[config.mk]
export PLATFORM = asap7
export DESIGN_NAME = seq_multiplier
export DESIGN_NICKNAME = d
export VERILOG_FILES = /design/src/rtl/seq_mult_pkg.sv /design/src/rtl/seq_multiplier.sv
export SDC_FILE = /design/constraint.sdc
export NUM_CORES = 1
export LEC_CHECK = 0
export ABC_AREA = 1
export BUFFER_PORTS_ARGS = -buffer_cell BUFx2_ASAP7_75t_R
export CAP_MARGIN = 20
export CORE_AREA = 1 1 19.1 19.3
export CORNER = BC
export CTS_BUF_LIST = BUFx4_ASAP7_75t_R BUFx8_ASAP7_75t_R BUFx16f_ASAP7_75t_R
export DETAILED_ROUTE_END_ITERATION = 10
export DIE_AREA = 0 0 20.1 20.3
export GPL_TIMING_DRIVEN = 0
export PLACE_DENSITY = 0.81
export REMOVE_ABC_BUFFERS = 1
export SKIP_CTS_REPAIR_TIMING = 1
export SYNTH_ARGS = -nofsm -noshare
export SYNTH_HDL_FRONTEND = slang
export SYNTH_SLANG_ARGS = --single-unit
export TNS_END_PERCENT = 10
[constraint.sdc]
# times in ps, capacitances in fF
create_clock -name clk -period 380 [get_ports clk]
set_clock_uncertainty 5 [all_clocks]
set_input_delay 76 -clock clk [delete_from_list [all_inputs] [get_ports clk]]
set_output_delay 76 -clock clk [all_outputs]
set_load 5 [all_outputs]
[src/rtl/seq_mult_pkg.sv]
// Shared types and helpers for the iterative shift-add multiplier.
// Holds the controller state encoding, the operand magnitude helper and
// counter sizing so the datapath module stays free of width arithmetic.
package seq_mult_pkg;

  // Controller states: idle, one bit per clock, final sign fix-up.
  typedef enum logic [1:0] {
    IDLE = 2'd0,
    RUN  = 2'd1,
    FIN  = 2'd2
  } state_e;

  // Widest operand the magnitude helper can handle.
  localparam int MAX_WIDTH = 64;

  // Operand width used when the instantiating block does not override it.
  localparam int DEFAULT_WIDTH = 16;

  // Counter width needed to index bits 0..w-1 of a w-bit operand.
  function automatic int cnt_width(input int w);
    return (w < 2) ? 1 : $clog2(w);
  endfunction

  // Two's-complement magnitude of the low w bits of v. The most negative
  // value maps onto 2^(w-1), which still fits in w unsigned bits.
  function automatic logic [MAX_WIDTH-1:0] mag(input logic [MAX_WIDTH-1:0] v,
                                               input int unsigned w);
    logic [MAX_WIDTH-1:0] mask;
    logic [MAX_WIDTH-1:0] val;
    logic                 sign;
    mask = (w >= MAX_WIDTH) ? '1 : ((MAX_WIDTH'(1) << w) - MAX_WIDTH'(1));
    val  = v & mask;
    sign = |(val & (MAX_WIDTH'(1) << (w - 1)));
    return sign ? ((~val + MAX_WIDTH'(1)) & mask) : val;
  endfunction

endpackage

[src/rtl/seq_multiplier.sv]
// Iterative shift-add multiplier, unsigned or two's complement.
// Latency: start sampled at edge E0, done pulses after edge E0+WIDTH+1.
// Flow control: start is ignored while busy; product holds until next done.
module seq_multiplier
  import seq_mult_pkg::*;
#(
  parameter int WIDTH     = DEFAULT_WIDTH,
  parameter bit SIGNED_EN = 1'b1
) (
  input  logic               clk,
  input  logic               rst,
  input  logic               start,
  input  logic               signed_mode,
  input  logic [WIDTH-1:0]   a,
  input  logic [WIDTH-1:0]   b,
  output logic               busy,
  output logic               done,
  output logic [2*WIDTH-1:0] product
);

  localparam int PW    = 2 * WIDTH;
  localparam int CNT_W = cnt_width(WIDTH);

  state_e             state_q, state_d;
  logic [WIDTH-1:0]   mcand_q, mcand_d;
  logic [WIDTH-1:0]   mplier_q, mplier_d;
  logic [PW-1:0]      acc_q, acc_d;
  logic [PW-1:0]      prod_q, prod_d;
  logic [CNT_W-1:0]   cnt_q, cnt_d;
  logic               neg_q, neg_d;
  logic               done_q, done_d;

  logic               signed_eff;
  logic [WIDTH-1:0]   a_mag, b_mag;
  logic [PW-1:0]      addend;

  // Operand magnitudes and the shifted partial product for the current bit.
  always_comb begin
    signed_eff = signed_mode & SIGNED_EN;
    a_mag      = signed_eff ? WIDTH'(mag(MAX_WIDTH'(a), WIDTH)) : a;
    b_mag      = signed_eff ? WIDTH'(mag(MAX_WIDTH'(b), WIDTH)) : b;
    addend     = {{WIDTH{1'b0}}, mcand_q} << cnt_q;
  end

  // Next-state and datapath updates; every register holds by default.
  always_comb begin
    state_d  = state_q;
    mcand_d  = mcand_q;
    mplier_d = mplier_q;
    acc_d    = acc_q;
    prod_d   = prod_q;
    cnt_d    = cnt_q;
    neg_d    = neg_q;
    done_d   = 1'b0;
    case (state_q)
      IDLE: begin
        if (start) begin
          mcand_d  = a_mag;
          mplier_d = b_mag;
          neg_d    = signed_eff & (a[WIDTH-1] ^ b[WIDTH-1]);
          acc_d    = '0;
          cnt_d    = '0;
          state_d  = RUN;
        end
      end
      RUN: begin
        if (mplier_q[cnt_q]) begin
          acc_d = acc_q + addend;
        end
        cnt_d = cnt_q + CNT_W'(1);
        if (cnt_q == CNT_W'(WIDTH - 1)) begin
          state_d = FIN;
        end
      end
      FIN: begin
        prod_d  = neg_q ? (~acc_q + PW'(1)) : acc_q;
        done_d  = 1'b1;
        state_d = IDLE;
      end
      default: begin
        state_d = IDLE;
      end
    endcase
  end

  // State and datapath registers with synchronous reset that aborts any run.
  always_ff @(posedge clk) begin
    if (rst) begin
      state_q  <= IDLE;
      mcand_q  <= '0;
      mplier_q <= '0;
      acc_q    <= '0;
      prod_q   <= '0;
      cnt_q    <= '0;
      neg_q    <= 1'b0;
      done_q   <= 1'b0;
    end else begin
      state_q  <= state_d;
      mcand_q  <= mcand_d;
      mplier_q <= mplier_d;
      acc_q    <= acc_d;
      prod_q   <= prod_d;
      cnt_q    <= cnt_d;
      neg_q    <= neg_d;
      done_q   <= done_d;
    end
  end

  assign busy    = (state_q != IDLE);
  assign done    = done_q;
  assign product = prod_q;

endmodule
# Word-level counts from Yosys, hierarchy flattened

Index checks and enable logic that the tools add are counted.
W data, S select, Z words.

$add $sub $neg: 5
Multipliers: 0
Divide/modulo/power cells: 0
$lt $le $gt $ge: 1
Equal/unequal tests: 6
Shift operators: 1
Muxes and demuxes: 16
Bitwise logic cells: 5
Reductions and logical operators: 7

Operator list:

| kind                    | count |
|---|---|
| $mux W32                | 3 |
| $mux W16                | 4 |
| $pmux W32 S2            | 1 |
| $add A16 B1 Y16 const B | 2 |
| $add A32 B1 Y32 const B | 1 |
| $add A32 B32 Y32        | 1 |
| $not A16 Y16            | 2 |
| $not A32 Y32            | 1 |
| $shl A16 B4 Y32         | 1 |
| $pmux W4 S2             | 1 |
| $ne A2 B2 Y1 const B    | 3 |
| $reduce_and A2 Y1       | 3 |
| $lt A4 B5 Y1 const B    | 1 |
| $add A4 B1 Y4 const B   | 1 |
| $bmux W1 S4             | 1 |
| $eq A4 B4 Y1 const B    | 1 |
| $mux W2                 | 2 |
| $mux W4                 | 1 |
| $pmux W2 S2             | 1 |
| $reduce_bool A2 Y1      | 2 |
| $reduce_and A3 Y1       | 1 |
| $eq A2 B1 Y1 const B    | 1 |
| $eq A2 B2 Y1 const B    | 1 |
| $logic_not A2 Y1        | 1 |
| other kinds (3)         | 4 |

Flip-flop bits (word level): 104
Latch bits: 0
Bits in writable memories: 0
Memory bits (read-only): 0
Input port bits: 36
Memories kept: 0

# Depth between registers and ports, before layout

Gate-level depths: netlist (run 1).

Depth in word-level cells: 4
Gate-level depth with buffers: 19

# Worst setup path after synthesis (run 1)

OpenSTA, ideal clock, no wires.

Path kind: reg-to-reg
Start point: reg cnt_q[0]
End point: reg acc_q[26]
Setup time: 13.9 ps
Arrival: 294.2 ps
Data required time: 361.1 ps
Slack: 66.9 ps
Cell stages (with the launch flop): 17
Buffers on the path: 1
Clock period less this slack: 313.1 ps
Cell sequence: DFFHQNx1 INVx3 BUFx3 NOR2x1 OAI21x1 AOI21x1 OAI21x1 XOR2x2 NAND2x1 NOR3x1 NAND2x1 NOR2x1 NAND2x1 INVx1 OAI21x1 NAND3x1 AOI21x1

Word-level cells in the longest chain between the ends: 4
Elaborated cells between the ends (all ways): 8
Classes of those cells: 1 x add/sub; 1 x eq/ne; 1 x shift; 4 x mux; 1 x reduce/logical

Ends and longest elaborated chain:

| element                                           | line                                       | source |
|---|---|---|
| start, declared                                   | seq_multiplier.sv:29                       | `logic [CNT_W-1:0] cnt_q, cnt_d;` |
| start signal, assigned                            | seq_multiplier.sv:103                      | `cnt_q <= cnt_d;` |
| $shl A16 B4 Y32 or $bmux W1 S4 (tied branches)    | seq_multiplier.sv:42, seq_multiplier.sv:67 |  |
| $add A32 B32 Y32 or $mux W1 (tied branches)       | seq_multiplier.sv:68, seq_multiplier.sv:67 |  |
| $mux W32 or $ne A2 B2 Y1 (tied branches)          | -                                          |  |
| $pmux W32 S2 or $reduce_and A3 Y1 (tied branches) | -                                          |  |
| end signal, assigned                              | seq_multiplier.sv:92                       | `acc_q <= '0;` |
| end signal, assigned                              | seq_multiplier.sv:101                      | `acc_q <= acc_d;` |
| end, declared                                     | seq_multiplier.sv:27                       | `logic [PW-1:0] acc_q, acc_d;` |

Several ways; a longest one is shown, not always the timed one. The select of a mux whose other input is x is not followed.
A chain may end at the register's enable or synchronous reset.

# Worst setup path after layout (run 1)

Start point: reg cnt_q[1]
End point: reg acc_q[24]

The elaborated chain is that of the path after synthesis.

==> run metrics, run 1 <==
critical path endpoint=acc_q[24]; worst r2r path cells=17; Synth area leaders=AOI21x1 (19%), DFFHQNx1 (16%), OAI21x1 (15%); share of cells above drive strength 1=22.6%; CTS Root Cell=BUFx4; Slew Limit Fails=0; hold slack=31.9 ps; Die X=roughly 20 um; Post-synth ARST share=0%; P_leak=around 140 nW; pre-CTS setup slack=-118 ps; pwr dens=just under 7000 mW/mm2; post-route setup slack=-11.5 ps; slew of the pin with the lowest slew margin=~240 ps; Clk Latency, worst-skew pair=approximately 54 ps; Starting Density=approximately three fifths; Reg clk slew, reported paths=24 ps; top cells by count, synth=AOI21x1 (309), OAI21x1 (249), INVx1 (223); GRT Resource Usage Total=12.7%; post-route minimum period=391 ps; vias per inst=just under 8; post-synth cell types=35; Syn Std Cell Area=193 um2; crit end category=flop; Startpoint Class=flop; Max Fanout on Critical Path=62; Crit path arrival time=~430 ps; Final nets=roughly 1800; TNS Setup=-72.9 ps; Die Y=between 20 and 25 um; flop2flop setup slack=-11 ps; Iter 0 DRT Violations=172; register area share after synthesis=~16%; drc violations=0; number of routed nets with antenna violations=0; PortBufs=slightly below 70; Inst Count DP=roughly 1900; CTS tree=built; first-pass GRT wire length=6700 um; FP Rows=67; Final period util=103%; VDD IR-drop max=~2.4 mV; max-cap check violation count=0; number of global-route vias before repair=about 13000; Slew headroom=a little under a quarter; syn_area_per_cell=between 0.1 and 0.15 um2; CTS buffer count=9; Gate Count Post-Synth=around 1800; failing checks=setup timing; final WL=between 4000 and 5000 um; grt total ovfl=0; Reg-to-Reg End=acc_q[24]; CP Class=reg2reg; endpoints failing setup=13; Hold Crit Class=reg2reg; Main synth FF type=DFFHQNx1; flops & latches, synth=~100; clock tree sinks=104; H-tree depth=3; CP required=~420 ps; RR Startpoint=cnt_q[1]; YS warnings=1; Critical Path Source=cnt_q[1]; Routed WL per cell=2.29 um; DR pass1 iterations=4; outcome=complete, but fails checks; RSZ-0062 raised after global routing=yes; cell taking the most area after synthesis=AOI21x1; startpoint of the worst hold path=mplier_q[0]; Ant. Diodes=0; Vias=about 15000; # IOs=70; area share of the largest cell type after synthesis=about a fifth; Area growth syn-to-layout=6.11%; GPL Wtd Cong=0.630; HPWL Detailed=roughly 3500 um; fmax=about 2600 MHz; Final Non-Filler Cells=approximately 1900; die area=408 um2; Hold Fails Final Rpt=0; largest net degree at the start of global routing=63; count leader, synth=AOI21x1; CTS Buffer Depth=2; core area=roughly 330 um2
==> where the power goes <==
part           total (mW)  internal (mW)  switching, mW
clock network       0.280          0.127          0.153
logic               0.634          0.242          0.392
registers           0.481          0.448         0.0326
total                1.39          0.817          0.578
==> worst max-delay path: stages (launching register included) <==
cell and delay (ps):
DFFHQNx2 48, BUFx3 22, CKINVDCx11 12, OAI21x1 38, NAND2x2 25, NAND3x1 12
INVx1 10, OAI21x1 12, NAND2x1 23, NOR2x1 25, NAND2x1 20, BUFx3 16
OAI21x1 7, AOI21x1 15, NAND2x1 10, AOI21x1 10, NAND2x1 9, AOI21x1 9
==> per-stage QoR <==
stage | util (%) | total power [mW] | instance area (um2)
after global placement | 59.1 | 1.13 | 193
after detailed placement | 60.4 | 1.10 | 197
final | 62.9 | 1.39 | 205
after global routing | 62.9 | 1.43 | 205
after CTS | 61.0 | 1.36 | 199
after floorplan | - | 1.04 | 184
==> registers in the layout, indices dropped and copies added, names as in the netlist <==
register and flops:
done 1, product 32, cnt_q 4, state_q 2
mplier_q 16, mcand_q 16, acc_q 32, neg_q 1
==> worst min-delay path by stage <==
stage / end / slack (ps) / cells past startpoint
finish: mplier_q[0] / 32 / 1
global route: mplier_q[0] / 33 / 1
CTS: mplier_q[0] / 32 / 1
detailed placement: mplier_q[0] / 31 / 1
global placement: mplier_q[0] / 31 / 1
floorplan: mplier_q[0] / 30 / 1
==> placed cells by master (no fill, tap or decap), types with 8 or more instances in the layout <==
master / n
AND2x2: 27
AND3x1: 29
AND4x1: 8
AO21x1: 105
AOI21x1: 309
BUFx16f: 14
BUFx2: 70
BUFx3: 36
BUFx4: 10
DFFHQNx1: 100
INVx1: 219
NAND2x1: 178
NAND2x2: 23
NAND3x1: 27
NOR2x1: 152
NOR2x2: 30
OA21x2: 70
OAI21x1: 249
OR2x2: 11
XOR2x2: 76
==> final cells by class <==
cell class / count / area, um2
multi-input cells: 1318 / 144
fillers: 1729 / 121
flip-flops and latches: 104 / 30.4
repair buffers: 126 / 13.6
inverters: 231 / 10.8
well taps: 134 / 3.91
clock buffers: 13 / 1.84
clock inverters: 2 / 0.204
repair inverters: 1 / 0.0875
==> routing by layer <==
| layer | wire, um | vias up | global-route usage (%) |
|---|---|---|---|
| M1 | - | 5860 | - |
| M2 | 1520 | 8144 | 29.6 |
| M3 | 2270 | 973 | 26.8 |
| M4 | 555 | 61 | 3.10 |
| M5 | 69 | 0 | 1.77 |
| M6 | 0 | 0 | 0 |
| M7 | 0 | - | 0 |
==> logic make-up after synthesis <==
group           synth area share, %
compound gates                 42.9
xor+xnor                       6.47
buf+inv                        10.3
flops                          15.7
simple gates                   24.6
No activity file was read; power rests on OpenSTA's default activity.
==> inputs of run 2 (changes only) <==
Settings changed: CORE_AREA 1 1 19.1 19.3 to 1 1 23.1 23.3, DIE_AREA 0 0 20.1 20.3 to 0 0 24.1 24.3, PLACE_DENSITY 0.81 to 0.6.
Clock period 380 ps to 460 ps, I/O delays scaled along.
==> run 2 against run 1 <==
Effect of this change:
- the run now ends clean
- final cell count shrank 0.62%
- critical path depth shrank 3
- cell area shrank 2.1%
==> run metrics, run 2 (synthesized netlist as in run 1, its figures left out) <==
outcome=finished, final reports clean; Hold Crit Class=reg2reg; Iter 0 DRT Violations=261; RR Startpoint=cnt_q[0]; CP max stage cell=DFFHQNx3; Crit path arrival time=a little under 500 ps; most common cell after layout, fill and taps aside=AOI21x1; DR pass1 iterations=4; CP required=~500 ps; H-tree depth=3; number of global-route vias before repair=roughly 13000; HPWL Detailed=3910 um; Die Y=between 20 and 25 um; slowest stage delay, CP=between 80 and 90 ps; largest net degree at the start of global routing=63; first-pass GRT wire length=between 7000 and 8000 um; number of routed nets with antenna violations=0; routed wl M3=about 2300 um; endpoints failing setup=0; drc violations=0; CTS tree=built; GRT Resource Usage Total=under 10%; Reg clk slew, reported paths=about 16 ps; FP Rows=82; pwr dens=~5800 mW/mm2; share of cells above drive strength 1=just under 20%; vias per inst=around 7.6; clock tree sinks=104; max-cap check violation count=0; Final period util=a little over nine tenths; Starting Density=between 30 and 40%; worst-path cell chain=INVx5 -> NOR2x1 -> INVx1 -> OR2x2 -> OA211x2 -> AOI21x1 -> NAND2x1 -> AOI21x1 -> NOR2x2 -> INVx1 -> OA21x2 -> OAI21x1 -> AND2x2 -> NOR2x1; P_leak=approximately 130 nW; cell family with the largest share of critical-path delay=simple AND/OR/NAND/NOR gates; startpoint of the worst hold path=mplier_q[0]; Ant. Diodes=0; Inst Count DP=1900; Final Non-Filler Cells=roughly 1900; Routed WL per cell=roughly 2.4 um; most frequent cells in the layout=AOI21x1 (309), OAI21x1 (249), INVx1 (222), NAND2x1 (192), NOR2x1 (159); # IOs=70; Hold Fails Final Rpt=0; core area=488 um2; CTS Buffer Depth=2; Vias=14600; RSZ-0062 raised after global routing=yes; Slew headroom=between 20% and 30%; Clk Latency, worst-skew pair=47 ps; die area=~590 um2; post-route minimum period=between 400 and 500 ps; Area growth syn-to-layout=3.92%; hold slack=around 31 ps; Startpoint Class=flop; Max Fanout on Critical Path=37; CTS Root Cell=BUFx8; VDD IR-drop max=5.86 mV; final WL=approximately 4700 um; GPL Wtd Cong=slightly above 0.6; Die X=~24 um; DR WL M4=353 um; Final nets=between 1500 and 2000; slew of the pin with the lowest slew margin=roughly 230 ps; fmax=2230 MHz; M2 Wirelength=~2000 um; crit end category=flop; PortBufs=69; grt total ovfl=0; CP Class=reg2reg; buffers plus inverters on the worst setup path=3; Slew Limit Fails=0; Critical Path Source=cnt_q[0]; CTS buffer count=9
run 2: area by class of cell:
cell class | instances | area (um2)
sequential | 104 | 30.4
inverter | 231 | 10.3
timing repair buffer | 84 | 9.49
tap | 164 | 4.78
multi-input combinational | 1318 | 143
clock inverter | 4 | 0.598
clock buffer | 12 | 2.17
fill | 2558 | 287
run 2: final timing paths:
kind                                     to  slack, ps  depth (start not counted)
worst max-delay path              acc_q[31]         11                         14
worst min-delay path            mplier_q[0]         31                          1
worst max register to register    acc_q[31]         11                         14
worst min register to register  mplier_q[0]         31                          1
run 2: through the flow:
step	util (%)	setup slack (ps)	setup TNS [ps]	power, mW	instance area [um2]
4_1_cts	41.2	-44.1	-154	1.18	201
3_5_place_dp	40.6	-43.5	-75.7	0.916	198
5_1_grt	41.2	-3.99	-3.99	1.21	201
3_3_place_gp	39.7	-528	-17000	0.939	194
2_1_floorplan	-	-360	-10772	0.858	184
6_report	41.2	10.8	0	1.17	201
run 2: metal layers:
metal,part of all wire (%),track usage (%)
M2,42,23.9
M3,49,19.8
M4,7.5,1.70
M5,1.9,1.78
M6,0,0
M7,0,0
run 2: report_power, final:
group / switching, mW / internal [mW] / total (mW)
registers: 0.0297 / 0.372 / 0.402
clock network: 0.135 / 0.129 / 0.264
logic: 0.313 / 0.191 / 0.505
==> inputs of run 3 (changes only) <==
Settings changed: ABC_AREA 1 to 0, CORE_AREA 1 1 23.1 23.3 to 1 1 19.6 19.8, DIE_AREA 0 0 24.1 24.3 to 0 0 20.6 20.8.
==> run 3 against run 2 <==
Effect of this change:
- final cell count down 32%
- critical path depth did not move
- critical path type unchanged
- synthesized cell count decreased by 34%
- via count down 29%
- largest cell class unchanged
==> run metrics, run 3 <==
outcome=finished, final reports clean; HPWL Detailed=approximately 2200 um; slew of the pin with the lowest slew margin=~230 ps; pwr dens=~5900 mW/mm2; flops & latches, synth=104; Synth area leaders=DFFHQNx1 (22%), OA211x2 (9.7%), XNOR2x2 (7.8%); Hold Path Sink=mplier_q[15]; clock network power share=a little over a quarter; Vias=between 10000 and 15000; drc violations=0; cell taking the most area after synthesis=DFFHQNx1; sequential group share of total power=43.7%; power share of the combinational group=between 20% and 30%; P_leak=between 100 and 150 nW; most common cell after layout, fill and taps aside=OA211x2; RR Startpoint=cnt_q[1]; Starting Density=39.4%; CP Class=reg2reg; GPL Wtd Cong=between 0.5 and 0.6; CTS Root Cell=BUFx4; Inst Count DP=approximately 1300; most frequent cells in the layout=OA211x2 (113), INVx1 (107), DFFHQNx1 (101), AO21x1 (90), OR3x1 (72); CP max stage cell=DFFHQNx2; DR pass1 iterations=4; Slew headroom=between 20% and 30%; grt total ovfl=0; CTS Buffer Depth=2; number of routed nets with antenna violations=0; count leader, synth=OA211x2; Iter 0 DRT Violations=roughly 300; register area=around 30 um2; Max Fanout on Critical Path=22; Final nets=1200; slowest stage delay, CP=roughly 74 ps; Die Y=20.8 um; Post-synth ARST share=0%; H-tree depth=3; largest net degree at the start of global routing=45; PortBufs=69; Hold Crit Class=reg2reg; die area=428 um2; fillers=around 1800; share of cells above drive strength 1=41.3%; core area=345 um2; Area growth syn-to-layout=5.57%; Final period util=97.2%; VDD IR-drop max=2.23 mV; GRT Resource Usage Total=between 8 and 9%; Startpoint Class=flop; endpoints failing setup=0; final WL=2990 um; CTS buffer count=9; hold slack=slightly below 40 ps; WHS Path Cells=2; syn_area_per_cell=roughly 0.12 um2; Sw Share=between 30% and 40%; CTS tree=built; worst r2r path cells=14; Multi-input gate area=94.7 um2; Power Total=0.848 mW; register area share after synthesis=22.3%; sw power=0.279 mW; area share of the largest cell type after synthesis=approximately 22%; Syn Std Cell Area=136 um2; Crit path arrival time=a little under 500 ps; Die X=a little over 20 um; Gate Count Post-Synth=1153; YS warnings=1; Final Non-Filler Cells=around 1300; crit end category=flop; Reg clk slew, reported paths=~27 ps; Ant. Diodes=0; first-pass GRT wire length=4670 um; top cells by count, synth=OA211x2 (113), INVx1 (110), DFFHQNx1 (104); worst-path cell chain=BUFx12f -> BUFx12f -> NAND2x1 -> OA211x2 -> OR3x1 -> AO32x1 -> XNOR2x2 -> AND4x1 -> AND4x1 -> AO221x1 -> AO21x1 -> AO21x2 -> AND5x1 -> OR5x2; Routed WL per cell=2.29 um; RSZ-0062 raised after global routing=no; Main synth FF type=DFFHQNx1; Hold Fails Final Rpt=0; clock tree sinks=approximately 100; number of global-route vias before repair=9156; post-synth cell types=~50; internal power=approximately 0.57 mW; Reg-to-Reg End=acc_q[30]; max-cap check violation count=0; startpoint of the worst hold path=mplier_q[15]; CP required=about 500 ps; Slew Limit Fails=0; # IOs=70; FP Rows=69; post-route minimum period=~450 ps; flop2flop setup slack=~13 ps; fmax=around 2200 MHz; vias per inst=7.87; Clk Latency, worst-skew pair=about 55 ps
## run 3: cell types whose count changed after synthesis, moves of 104 or more
cell,before,now
OA211x2,6,113
OAI21x1,249,15
NAND2x1,192,64
AOI21x1,309,21
NOR2x1,158,54
INVx1,223,110
## run 3: critical path: cells and delay by family, from the launching register on
kind,cells,cell delay (ps)
flops,1,74
xor+xnor,1,30
simple gates,6,135
compound gates,5,134
buf+inv,2,44
## run 3: worst max-delay path by stage
stage          cells after the start         to  startpoint
3_3_place_gp                      11  acc_q[30]    cnt_q[3]
5_1_grt                           12  acc_q[30]    cnt_q[1]
3_5_place_dp                      12  acc_q[30]    cnt_q[2]
6_report                          14  acc_q[30]    cnt_q[1]
2_1_floorplan                     11  acc_q[30]    cnt_q[3]
4_1_cts                           12  acc_q[29]    cnt_q[2]
## run 3: layout make-up
cell class,count,area share (%)
flip-flops and latches,104,21.2
inverters,111,3.42
clock inverters,5,0.711
repair buffers,78,4.99
clock buffers,11,0.985
multi-input cells,860,65.9
well taps,138,2.80
## run 3: metrics by stage
stage               setup WS, ps  cell area, um2  util (%)  setup TNS (ps)
floorplan                  -77.0             130         -           -1023
global placement            -148             139      40.3           -3144
detailed placement         -68.6             141      40.8            -712
CTS                        -70.3             143      41.5            -760
global route                4.84             144      41.6               0
finish                      12.8             144      41.6               0
## run 3: logic make-up (layout without fill, tap and decap cells)
family	count (synthesis)	in the layout	synth area share (%)
xor gates and xnor gates	94	94	11.1
AOI/OAI and AO/OA	351	351	29.6
adders and majority gates	20	20	1.93
buffers and inverters	189	205	8.09
and+or+nand+nor	395	395	27.0
DFF	104	104	22.3
## run 3: layer usage
metal / GRT usage, % / share of wire (%) / routed length, um
M5: 1.90 / 2.2 / 66
M2: 20.4 / 44 / 1320
M3: 16.5 / 47 / 1410
M6: 0 / 0 / 0
M4: 1.65 / 6.4 / 190
M7: 0 / 0 / 0
## run 3: power by group through the flow
stage                     combinational (mW)  clock (mW)  sequential (mW)
after floorplan                        0.205           0            0.387
after global placement                 0.241           0            0.390
after detailed placement               0.247           0            0.386
after CTS                              0.247       0.231            0.372
after global routing                   0.262       0.241            0.372
final                                  0.251       0.227            0.371
